===== src/rtl/fp_pkg.sv =====
// Shared types and rounding decision for the FP divide/sqrt datapath.
package fp_pkg;

    typedef enum logic [1:0] {
        RNE = 2'd0,
        RTZ = 2'd1,
        RUP = 2'd2,
        RDN = 2'd3
    } rmode_t;

    typedef enum logic [1:0] {
        IDLE   = 2'd0,
        DIVIDE = 2'd1,
        ROUND  = 2'd2,
        DONE   = 2'd3
    } mdiv_state_t;

    // Directed modes round away from zero only when that moves toward their infinity.
    function automatic logic round_up(input rmode_t rmode, input logic sign,
                                      input logic lsb, input logic guard, input logic sticky);
        logic up;
        case (rmode)
            RNE:     up = guard & (sticky | lsb);
            RTZ:     up = 1'b0;
            RUP:     up = ~sign & (guard | sticky);
            RDN:     up = sign & (guard | sticky);
            default: up = 1'b0;
        endcase
        return up;
    endfunction

endpackage


===== src/rtl/fp_round.sv =====
// Combinational normaliser and rounder for a WIDTH+3 bit quotient/root with
// one integer bit; shared between the divider and the future sqrt unit.
module fp_round
    import fp_pkg::*;
#(
    parameter int WIDTH = 23
) (
    input  logic [WIDTH+2:0] quo,
    input  logic             rem_nz,
    input  rmode_t           rmode,
    input  logic             sign,
    output logic [WIDTH-1:0] frac_out,
    output logic             dec,
    output logic             inc,
    output logic             inexact
);

    logic [WIDTH-1:0] frac;
    logic             guard;
    logic             sticky;
    logic             up;

    // NOTE: every always_comb output gets a default first so no path can infer a latch.
    always_comb begin
        frac     = '0;
        guard    = 1'b0;
        sticky   = 1'b0;
        dec      = 1'b0;
        up       = 1'b0;
        inc      = 1'b0;
        frac_out = '0;
        inexact  = 1'b0;

        if (quo[WIDTH+2]) begin
            frac   = quo[WIDTH+1:2];
            guard  = quo[1];
            sticky = quo[0] | rem_nz;
        end else begin
            frac   = quo[WIDTH:1];
            guard  = quo[0];
            sticky = rem_nz;
            dec    = 1'b1;
        end

        up                = round_up(rmode, sign, frac[0], guard, sticky);
        {inc, frac_out}   = {1'b0, frac} + {{WIDTH{1'b0}}, up};
        inexact           = guard | sticky;
    end

endmodule


===== src/rtl/mdiv_seq.sv =====
// Sequential radix-2 restoring mantissa divider with valid/ready handshakes;
// one quotient bit per cycle, then normalise and round into registered outputs.
module mdiv_seq
    import fp_pkg::*;
#(
    parameter int WIDTH = 23
) (
    input  logic             clk,
    input  logic             reset,
    input  logic             in_valid,
    output logic             in_ready,
    input  logic [WIDTH-1:0] m1,
    input  logic [WIDTH-1:0] m2,
    input  logic [1:0]       rmode,
    input  logic             sign,
    output logic             out_valid,
    input  logic             out_ready,
    output logic [WIDTH-1:0] m3,
    output logic             decrement_exponent,
    output logic             increment_exponent,
    output logic             inexact
);

    localparam int Q  = WIDTH + 3;
    localparam int CW = $clog2(Q);

    mdiv_state_t      state;
    logic [WIDTH:0]   divisor;
    logic [WIDTH+1:0] rem;
    logic [WIDTH+2:0] quo;
    logic [CW-1:0]    count;
    rmode_t           rmode_q;
    logic             sign_q;

    // rem < 2*divisor always holds, so the doubled remainder fits in WIDTH+2 bits.
    logic             ge;
    logic [WIDTH+1:0] rem_sel;

    logic [WIDTH-1:0] r_frac;
    logic             r_dec;
    logic             r_inc;
    logic             r_inexact;

    assign in_ready = (state == IDLE);
    assign ge       = (rem >= {1'b0, divisor});
    assign rem_sel  = ge ? (rem - {1'b0, divisor}) : rem;

    fp_round #(.WIDTH(WIDTH)) u_round (
        .quo      (quo),
        .rem_nz   (rem != '0),
        .rmode    (rmode_q),
        .sign     (sign_q),
        .frac_out (r_frac),
        .dec      (r_dec),
        .inc      (r_inc),
        .inexact  (r_inexact)
    );

    // NOTE: only control and visible outputs are reset; the datapath is always
    // reloaded on accept, so clearing it would add reset fan-out for nothing.
    always_ff @(posedge clk) begin
        if (reset) begin
            state              <= IDLE;
            out_valid          <= 1'b0;
            m3                 <= '0;
            decrement_exponent <= 1'b0;
            increment_exponent <= 1'b0;
            inexact            <= 1'b0;
        end else begin
            // NOTE: non-blocking assignments so every register samples pre-edge values.
            case (state)
                IDLE: begin
                    if (in_valid) begin
                        divisor <= {1'b1, m2};
                        rem     <= {1'b0, 1'b1, m1};
                        quo     <= '0;
                        count   <= '0;
                        rmode_q <= rmode_t'(rmode);
                        sign_q  <= sign;
                        state   <= DIVIDE;
                    end
                end
                DIVIDE: begin
                    rem   <= rem_sel << 1;
                    quo   <= {quo[WIDTH+1:0], ge};
                    count <= count + 1'b1;
                    if (count == CW'(Q - 1)) state <= ROUND;
                end
                ROUND: begin
                    m3                 <= r_frac;
                    decrement_exponent <= r_dec;
                    increment_exponent <= r_inc;
                    inexact            <= r_inexact;
                    out_valid          <= 1'b1;
                    state              <= DONE;
                end
                DONE: begin
                    if (out_ready) begin
                        out_valid <= 1'b0;
                        state     <= IDLE;
                    end
                end
                default: state <= IDLE;
            endcase
        end
    end

endmodule

===== config.mk =====
export PLATFORM = ihp-sg13g2
export DESIGN_NAME = mdiv_seq
export DESIGN_NICKNAME = d
export VERILOG_FILES = /design/src/rtl/fp_pkg.sv /design/src/rtl/fp_round.sv /design/src/rtl/mdiv_seq.sv
export SDC_FILE = /design/constraint.sdc
export NUM_CORES = 1
export LEC_CHECK = 0
export BUFFER_PORTS_ARGS = -buffer_cell sg13g2_buf_2
export CAP_MARGIN = 30
export CORE_MARGIN = 20
export CORE_UTILIZATION = 45
export DETAILED_ROUTE_END_ITERATION = 10
export GPL_ROUTABILITY_DRIVEN = 0
export PLACE_DENSITY_LB_ADDON = 0.12
export SYNTH_ARGS = -nofsm -noshare
export SYNTH_HDL_FRONTEND = slang
export SYNTH_SLANG_ARGS = --single-unit

===== constraint.sdc =====
create_clock -name clk -period 2.2 [get_ports clk]
set_input_delay 0.33 -clock clk [delete_from_list [all_inputs] [get_ports clk]]
set_output_delay 0.33 -clock clk [all_outputs]
set_load 0.005 [all_outputs]

==> impl_results.md, run 1 <==
* Total global-route track usage at 8.07%
* DR WL/cell at 24.2 µm
* Max-fanout violation count at 1
* Post-DP HPWL at 21.3 mm
* Final setup viols at 0
* Busiest grt layer: Metal2
* Worst vdd ir at 0.00807 V
* Placed cell areas at 0.0144 mm²
* DRC viols at 0
* Antenna violations before repair at 0
* Initial Util at 46.3%
* Leakage at 877 nW
* 1st-pass router iterations at 5
* Post-Syn Area per Cell at 14.5 µm²
* Min-delay worst type: primary input to flop
* Synthesized area at 0.0131 mm²
* Setup crit start: rem[10]
* Clock tree root buffer cell: buf_8
* Clk pin slew, worst setup/hold paths at 0.03 ns
* CP max FO at 6
* Fin Clk Skew at 0.0132 ns
* Critical path required time at 2.37 ns
* Worst skew pair latency at 0.31 ns
* Multiplexer share of the synthesized area at 4.05%
* Core area at 0.0283 mm²
* R2r setup slk at 0.11 ns
* Worst slew margin at 86.4%
* Failing checks: fanout limit
* Tap Count at 0
* Period utilization at 95.0%
* Post-synthesis compound-gate area fraction at 17.8%
* Min Hold Slack at 0.190 ns
* Synthesis-to-finish area growth at 16.6%
* Worst setup SP type: flop
* Diodes inserted at 0
* Simple-gate area share of the yosys netlist at 23.8%
* HP Start: m2[7]
* IO Port Bufs at 80
* Final instance area at 0.0152 mm²
* DR vias at 6520
* Power after layout at 0.00685 W
* TritonCTS clock tree: built
* Metal4 usage in global routing at 0.00995%
* Largest family of logic cells by synthesized area: simple AND/OR/NAND/NOR gates
* Core Rows at 44
* Fill count at 1675
* ANT nets after route at 0
* Post-CTS Hold Fix Bufs at 0
* RR Startpoint: rem[10]
* Crit end category: flop
* Reg2Reg Depth at 13
* Most common cell after layout, fill and taps aside: tiehi
* TritonCTS Buffers at 17
* Share of cells above drive strength 1 at 11.7%
* DIE HEIGHT at 210 µm
* Die Wd at 210 µm
* Hold Path Depth at 3
* Multi-input logic area at 0.00645 mm²
* RSZ-0062 raised after global routing: yes
* Cell Pwr Density at 449 mW/mm²
* RR Endpoint: rem[22]
* Metal2 Use GR at 18.8%
* Final Max Slew Viols at 0
* Register area share after synthesis at 41.6%
* Synth warn at 1
* Worst-case hold path end point: divisor[7]
* CTS HTree Levels at 4
* Fmax at 0.478 GHz
* Metal3 Use GR at 13.9%
* Synth Register Bits at 111
* Worst Max-Slew Pin Slew at 0.342 ns
* First-pass GRT wire length at 41.7 mm
* Yosys cell types at 39
* Number of global-route vias before repair at 6637
* Final wirelength at 27.0 mm
* Syn Inst Count at 901
* Largest net degree at the start of global routing at 17
* Most frequent cells in the layout: tiehi (111), dfrbpq_1 (107), buf_2 (90)
* Grt ovf at 0
* Ys flop type: dfrbpq_1
* Reg area at 0.00545 mm²
* Status: finished, violations left
* Clk buf depth at 2
* Fin crit period at 2.09 ns
* Critical path type: flop to flop
* Critical path arrival at 2.26 ns
* Final-stage net count at 1170
* XOR/XNOR Fraction of Synth Area at 3.55%
* Max Cap Violations at 0
* I/O pins at 81
* 1st-iter DRT viols at 296
* Endpoints failing hold at 0
* Die ar. at 0.0443 mm²
* Clock sinks at 111
* Via density at 5.84
-- through the flow --
step / utilization (%) / TNS, ns / setup slack, ns / std cells
final: 53.9 / 0 / 0.110 / 1116
after CTS: 53.5 / 0 / 0.0585 / 1101
after global routing: 53.9 / -0.166 / -0.0315 / 1116
after floorplan: - / 0 / 0.370 / 1011
after detailed placement: 50.8 / 0 / 0.0505 / 1083
after global placement: 50.8 / 0 / 0.146 / 1083
-- flip-flops by register name, indices dropped and copies added, names as in the netlist --
signal              cells
count                   5
decrement_exponent      1
divisor                23
increment_exponent      1
inexact                 1
m3                     23
out_valid               1
quo                    26
rem                    25
rmode_q                 2
sign_q                  1
state                   2
-- metal layers --
layer,wire [µm],vias to the layer above
Metal5,45,-
Metal4,650,4
Metal3,12800,110
Metal2,13500,2919
Metal1,-,3487
-- layout make-up --
class	count	share of cell area (%)
multi-input combinational	637	42.3
tie	111	5.28
clock inverter	1	0.0357
clock buffer	17	4.91
sequential	111	35.7
timing repair buffer	169	9.21
inverter	70	2.51
-- power by group --
group / total, W / internal (W) / switching, W
clock network: 0.00167 / 0.00109 / 0.000580
registers: 0.00334 / 0.00309 / 0.000248
logic: 0.00184 / 0.000819 / 0.00102
-- critical path, stage by stage, from the launching register on --
cell and delay [ns]:
dfrbpq_2 0.21, nand2b_2 0.13, a221oi_1 0.18, nor3_1 0.07, o21ai_1 0.22, o21ai_1 0.17
a221oi_1 0.20, buf_1 0.12, buf_1 0.10, a21o_1 0.11, a21oi_1 0.07, nor3_1 0.13
mux2_1 0.19, a22oi_1 0.07
-- cells in the mapped netlist, types with 25 or more instances --
library cell  count  area share, %
o21ai_1          72            5.0
inv_1            69            2.9
nand2_1          74            4.1
nor3_1           32            2.2
a21oi_1          85            5.9
buf_1            58            3.2
mux2_1           27            3.7
dfrbpq_1        111             42
nor2_1           69            3.8
xnor2_1          25            2.8
a22oi_1          37            3.1
nand2b_1         30            2.1
-- worst max-delay path by stage --
stage,endpoint,slack (ns),cells after the start
after floorplan,rem[16],0.37,12
after global placement,rem[16],0.15,12
final,rem[22],0.11,13
after global routing,rem[3],-0.03,14
after detailed placement,rem[21],0.05,13
after CTS,rem[21],0.06,13
-- repair_timing --
item | CTS | global route
hold endpoints to repair | 0 | 0
endpoints found under the setup margin | 0 | 23
setup buffers | 0 | 15
resized for setup | 0 | 8
-- cells by family after synthesis --
family,after synthesis
compound gates,230
xor+xnor,32
buf+inv,152
flops,111
mux,29
other cells,1
simple gates,346
(Power assumes the default switching activity.)
==> inputs of run 2 (changes only) <==
Clock period 2.2 ns to 2.5 ns, I/O delays scaled along.
==> run 2 against run 1 <==
The run still ends with fanout limit unresolved. Flip-flop and latch count unchanged. Worst hold slack gained 0.036 ns. Fmax fell by 9.2%. Die area is the same. Combinational power is 15% lower. Largest cell class unchanged. Critical endpoint is now rem[11].
==> impl_results.md, run 2 (synthesized netlist as in run 1, its figures left out) <==
* Tap Count at 0 (unchanged)
* Diodes inserted at 0 (unchanged)
* Final instance area at 0.0151 mm² (-1.1%)
* Critical path type: flop to flop
* Antenna violations before repair at 0 (unchanged)
* CP max FO at 8 (+2)
* Final setup TNS at 0 ns (unchanged)
* DRC viols at 0 (unchanged)
* ANT nets after route at 0 (unchanged)
* DR vias at 6425 (-1.5%)
* Grt ovf at 0 (unchanged)
* Cell Pwr Density at 396 mW/mm² (-12%)
* Worst path max stage delay at 0.31 ns (+0.09 ns)
* DR WL/cell at 24.3 µm (+0.61%)
* Die Wd at 210 µm (unchanged)
* Most Frequent Cell on Critical Path: o21ai_1
* Share of cells above drive strength 1 at 10.8% (-0.98 points)
* Clk pin slew, worst setup/hold paths at 0.03 ns (about the same)
* TritonCTS Buffers at 17 (unchanged)
* Setup crit start: rem[10]
* Max reg flops at 26 (unchanged)
* Number of global-route vias before repair at 6590 (-0.71%)
* Failing checks: fanout limit
* Fmax at 0.435 GHz (-9.2%)
* Max Cap Violations at 0 (unchanged)
* Critical path arrival at 2.47 ns (+0.21 ns)
* Worst skew pair latency at 0.30 ns (about the same)
* HP Start: m2[6]
* Core area at 0.0283 mm² (unchanged)
* RR Startpoint: rem[10]
* Critical path required time at 2.67 ns (+0.30 ns)
* CTS HTree Levels at 4 (unchanged)
* Top flop regs: quo x26, rem x25
* Clock tree root buffer cell: buf_8
* Endpoints failing hold at 0 (unchanged)
* Final setup viols at 0 (unchanged)
* Core Rows at 44 (unchanged)
* RSZ-0062 raised after global routing: no
* Post-DP HPWL at 21.3 mm (-0.11%)
* Clk buf depth at 2 (unchanged)
* Most flops, register: quo
* Leakage at 882 nW (+0.51%)
* 1st-iter DRT viols at 308 (+4.1%)
* Fin crit period at 2.30 ns (+0.211 ns)
* TritonCTS clock tree: built
* First-pass GRT wire length at 42.0 mm (+0.74%)
* Crit end category: flop
* Placed cell areas at 0.0143 mm² (-0.57%)
* Fin Clk Skew at 0.00488 ns (-0.00830 ns)
* Worst Path Buf+Inv at 1 (-1)
* Clock sinks at 111 (unchanged)
* Final-stage net count at 1151 (-1.6%)
* Worst setup SP type: flop
* CP top delay family: compound AO/OA/AOI/OAI gates
* Post-CTS Hold Fix Bufs at 0 (unchanged)
* Die ar. at 0.0443 mm² (unchanged)
* Total global-route track usage at 8.15% (+0.087 points)
* Final Max Slew Viols at 0 (unchanged)
* Synthesis-to-finish area growth at 15.3%
* DIE HEIGHT at 210 µm (unchanged)
* Final wirelength at 26.7 mm (-1.1%)
* IO Port Bufs at 80 (unchanged)
* I/O pins at 81 (unchanged)
* CP max stage cell: a221oi_1
* CP Cell Sequence: nand2b_1 > a221oi_1 > nor3_1 > o21ai_1 > o21ai_1 > a221oi_1 > a21o_1 > and3_1 > buf_1 > nor3_1 > mux2_1 > o21ai_1
* 1st-pass router iterations at 4 (-1)
* Worst Max-Slew Pin Slew at 0.450 ns (+0.109 ns)
* Period utilization at 92.1% (-3.0 points)
* Largest net degree at the start of global routing at 17 (unchanged)
* Worst slew margin at 82.0% (-4.3 points)
* Max-fanout violation count at 1 (unchanged)
* Status: finished, violations left
* Min-delay worst type: primary input to flop
* Initial Util at 46.3% (unchanged)
* Most frequent cells in the layout: dfrbpq_1 (111), tiehi (111), a21oi_1 (85)
* Via density at 5.86 (+0.25%)
* Worst vdd ir at 0.0113 V (+40%)
run 2: cell count changes in the layout (fill, tap and decap cells not counted):
cell	before	now
nor3_1	31	32
dfrbpq_2	4	0
nand2b_2	3	1
dfrbpq_1	107	111
buf_2	90	84
buf_1	77	64
nand2b_1	28	30
nor3_2	1	0
run 2: worst reg2reg max path: stages (launching register included):
cell	delay, ns
dfrbpq_1	0.23
nand2b_1	0.15
a221oi_1	0.18
nor3_1	0.07
o21ai_1	0.20
o21ai_1	0.15
a221oi_1	0.31
a21o_1	0.15
and3_1	0.20
buf_1	0.22
nor3_1	0.10
mux2_1	0.14
o21ai_1	0.07
run 2: area by class of cell:
| type | instances | area [µm²] |
|---|---|---|
| inverter | 70 | 383 |
| sequential | 111 | 5440 |
| tie | 111 | 806 |
| timing repair buffer | 150 | 1260 |
| fill | 1694 | 13200 |
| clock buffer | 17 | 749 |
| clock inverter | 1 | 5.44 |
| multi-input combinational | 637 | 6440 |
run 2: final timing paths:
kind,slack [ns],end,cells past startpoint
hold / removal,0.23,divisor[6],3
hold reg to reg,0.29,m3[2],2
setup reg to reg,0.20,rem[11],12
setup / recovery,0.20,rem[11],12
run 2: timing repair:
action,in CTS,in global routing
setup buffers,0,4
endpoints found under the setup margin,0,11
gates resized for setup,0,0
run 2: metal layers:
metal | track usage [%] | wire length, µm | up-vias
Metal1 | - | - | 3449
Metal4 | 0.00995 | 637 | 4
Metal5 | 0 | 42 | -
Metal2 | 19.1 | 13400 | 2857
Metal3 | 14.0 | 12600 | 115
run 2: power by group:
group | switching [W] | internal, W
clock | 0.000510 | 0.000960
combinational | 0.000883 | 0.000681
sequential | 0.000224 | 0.00271
total | 0.00162 | 0.00435
run 2: per-stage QoR:
stage               hold WS (ns)  worst slack (ns)  cells  utilization (%)  total power (W)
finish                     0.226             0.199   1097             53.3          0.00597
CTS                        0.212             0.125   1093             53.2          0.00595
detailed placement         0.286             0.127   1075             50.5          0.00445
global route               0.215            0.0247   1097             53.3          0.00628
global placement           0.284             0.233   1075             50.5          0.00444
floorplan                  0.272             0.670   1011                -          0.00427
==> inputs of run 3 (changes only) <==
Settings changed: CORE_UTILIZATION 45 to 57.
==> run 3 against run 2 <==
The flow still finishes with violations (fanout limit). Worst hold slack better by 0.0081 ns. First-iteration DRC count increased by 33%. Routed wire length down 6.4%. Flip-flop and latch count did not move. Sequential share of layout area grew 0.14 points. Clock power barely moved. Clock-buffer cell count stayed put. Combinational power is 3% lower. Critical path type unchanged.
==> impl_results.md, run 3 (synthesized netlist as in run 1, its figures left out) <==
* Core Rows at 39 (-11%)
* Worst path max stage delay at 0.28 ns (-0.03 ns)
* Grt ovf at 0 (unchanged)
* RR Startpoint: rem[9]
* ANT nets after route at 0 (unchanged)
* Metal3 routed WL at 12.0 mm (-4.4%)
* Final setup TNS at 0 ns (unchanged)
* # Post-CTS Setup Buffers at 0 (unchanged)
* DRT Metal2 WL at 12.2 mm (-9.0%)
* Worst Path Buf+Inv at 1 (unchanged)
* Endpoints failing hold at 0 (unchanged)
* CP top delay family: compound AO/OA/AOI/OAI gates
* Reg2Reg Depth at 12 (unchanged)
* Reg power frac at 49.7% (+0.5 points)
* Power after layout at 0.00590 W (-1.2%)
* Clk buf depth at 2 (unchanged)
* I/O pins at 81 (unchanged)
* DIE HEIGHT at 191 µm (-9.0%)
* Number of global-route vias before repair at 6601 (+0.17%)
* 1st-pass router iterations at 4 (unchanged)
* Failing checks: fanout limit
* DRC viols at 0 (unchanged)
* Final wirelength at 25.0 mm (-6.4%)
* Worst skew pair latency at 0.30 ns (about the same)
* Most frequent cells in the layout: dfrbpq_1 (111), tiehi (111), a21oi_1 (85)
* Largest net degree at the start of global routing at 17 (unchanged)
* Fin Clk Skew at 0.00583 ns (+0.000957 ns)
* Crit end category: flop
* Die ar. at 0.0367 mm² (-17%)
* RR Endpoint: rem[16]
* Core area at 0.0223 mm² (-21%)
* Total global-route track usage at 9.27% (+1.1 points)
* Leakage at 534 nW (-39%)
* Worst-case hold path end point: divisor[8]
* Min Hold Slack at 0.234 ns (+0.00805 ns)
* Share of cells above drive strength 1 at 10.4% (-0.40 points)
* Antenna violations before repair at 0 (unchanged)
* TritonCTS Buffers at 17 (unchanged)
* CP max stage cell: a221oi_1
* PostCTS Resize Cnt at 0 (unchanged)
* Hold Path Depth at 3 (unchanged)
* Final setup viols at 0 (unchanged)
* Switching Power at 0.00157 W (-2.8%)
* DR vias at 6433 (+0.12%)
* CP max FO at 8 (unchanged)
* Switching Share at 26.7% (-0.42 points)
* Clock Power Share at 24.7% (about the same)
* Via density at 5.90 (+0.68%)
* R2r setup slk at 0.24 ns (+0.04 ns)
* Combinational fraction of design power at 25.6% (-0.6 points)
* Period utilization at 90.3% (-1.7 points)
* Post-CTS Hold Fix Bufs at 0 (unchanged)
* First-pass GRT wire length at 40.0 mm (-4.8%)
* Min-delay worst type: primary input to flop
* Tap Count at 0 (unchanged)
* Cell Pwr Density at 393 mW/mm² (-0.86%)
* Worst vdd ir at 0.00667 V (-41%)
* RSZ-0062 raised after global routing: no
* Final-stage net count at 1145 (-0.52%)
* CTS HTree Levels at 4 (unchanged)
* Most flops, register: quo
* Worst slew margin at 83.1% (+1.0 points)
* Critical path type: flop to flop
* Initial Util at 58.7% (+12 points)
* Post-DP HPWL at 19.8 mm (-7.1%)
* Diodes inserted at 0 (unchanged)
* Final Max Slew Viols at 0 (unchanged)
* Max Cap Violations at 0 (unchanged)
* Synthesis-to-finish area growth at 14.8%
* TritonCTS clock tree: built
* DR WL/cell at 22.9 µm (-5.9%)
* 1st-iter DRT viols at 409 (+33%)
* Clock tree root buffer cell: buf_8
* CP Cell Sequence: nor2b_2 > a221oi_1 > nor3_1 > o21ai_1 > o21ai_1 > a221oi_1 > a21o_1 > and3_1 > buf_4 > nor4_1 > mux2_1 > nor4_2
* Worst Max-Slew Pin Slew at 0.424 ns (-0.0260 ns)
* Max reg flops at 26 (unchanged)
* Max-fanout violation count at 1 (unchanged)
* P_int at 0.00432 W (-0.65%)
* Worst setup SP type: flop
* Clk pin slew, worst setup/hold paths at 0.03 ns (about the same)
* HP Start: m2[8]
* Top flop regs: quo x26, rem x25
* IO Port Bufs at 80 (unchanged)
* Fmax at 0.443 GHz (+1.9%)
* Critical path required time at 2.66 ns (about the same)
* Status: finished, violations left
* Fin crit period at 2.26 ns (-0.0432 ns)
* Clock sinks at 111 (unchanged)
* Critical path arrival at 2.42 ns (-0.05 ns)
* Metal4 Wirelength at 727 µm (+14%)
* Die Wd at 191 µm (-9.0%)
## run 3: worst max-delay path by stage
| stage | from | end | slack [ns] | cells after the start |
|---|---|---|---|---|
| after floorplan | divisor[0] | rem[16] | 0.67 | 12 |
| after global placement | divisor[0] | rem[16] | 0.32 | 12 |
| after detailed placement | divisor[0] | rem[16] | 0.23 | 12 |
| after CTS | divisor[0] | rem[16] | 0.22 | 12 |
| after global routing | rem[9] | rem[16] | 0.01 | 12 |
| final | rem[9] | rem[16] | 0.24 | 12 |
## run 3: per-stage QoR
step | cells | setup slack [ns] | util [%] | instance area, µm²
final | 1091 | 0.242 | 67.4 | 15000
after global placement | 1071 | 0.321 | 63.9 | 14200
after CTS | 1089 | 0.219 | 67.3 | 15000
after global routing | 1091 | 0.0118 | 67.4 | 15000
after floorplan | 1011 | 0.670 | - | 13900
after detailed placement | 1071 | 0.230 | 63.9 | 14200
## run 3: layout make-up
| type | instances | area [µm²] |
|---|---|---|
| Sequential cell | 111 | 5440 |
| Clock buffer | 17 | 749 |
| Clock inverter | 1 | 5.44 |
| Fill cell | 1119 | 7280 |
| Multi-Input combinational cell | 637 | 6440 |
| Tie cell | 111 | 806 |
| Inverter | 70 | 383 |
| Timing Repair Buffer | 144 | 1200 |
## run 3: metal layers
layer / global-route usage [%] / vias to the layer above / share of wire (%)
Metal5: 0 / - / 0
Metal4: 0 / 0 / 2.9
Metal3: 16.0 / 134 / 48
Metal2: 21.7 / 2865 / 49
Metal1: - / 3434 / -
## run 3: power groups by stage
| stage | Combinational (W) | Sequential (W) | Clock (W) |
|---|---|---|---|
| after floorplan | 0.00146 | 0.00281 | 0 |
| after global placement | 0.00145 | 0.00294 | 0 |
| after detailed placement | 0.00147 | 0.00295 | 0 |
| after CTS | 0.00149 | 0.00293 | 0.00148 |
| after global routing | 0.00168 | 0.00296 | 0.00154 |
| final | 0.00151 | 0.00293 | 0.00146 |
## run 3: worst min-delay path, delay by kind of cell
kind / cells / cell delay (ns)
buffers and inverters: 1 / 0.06
and+or+nand+nor: 1 / 0.03
AOI/OAI and AO/OA: 1 / 0.04
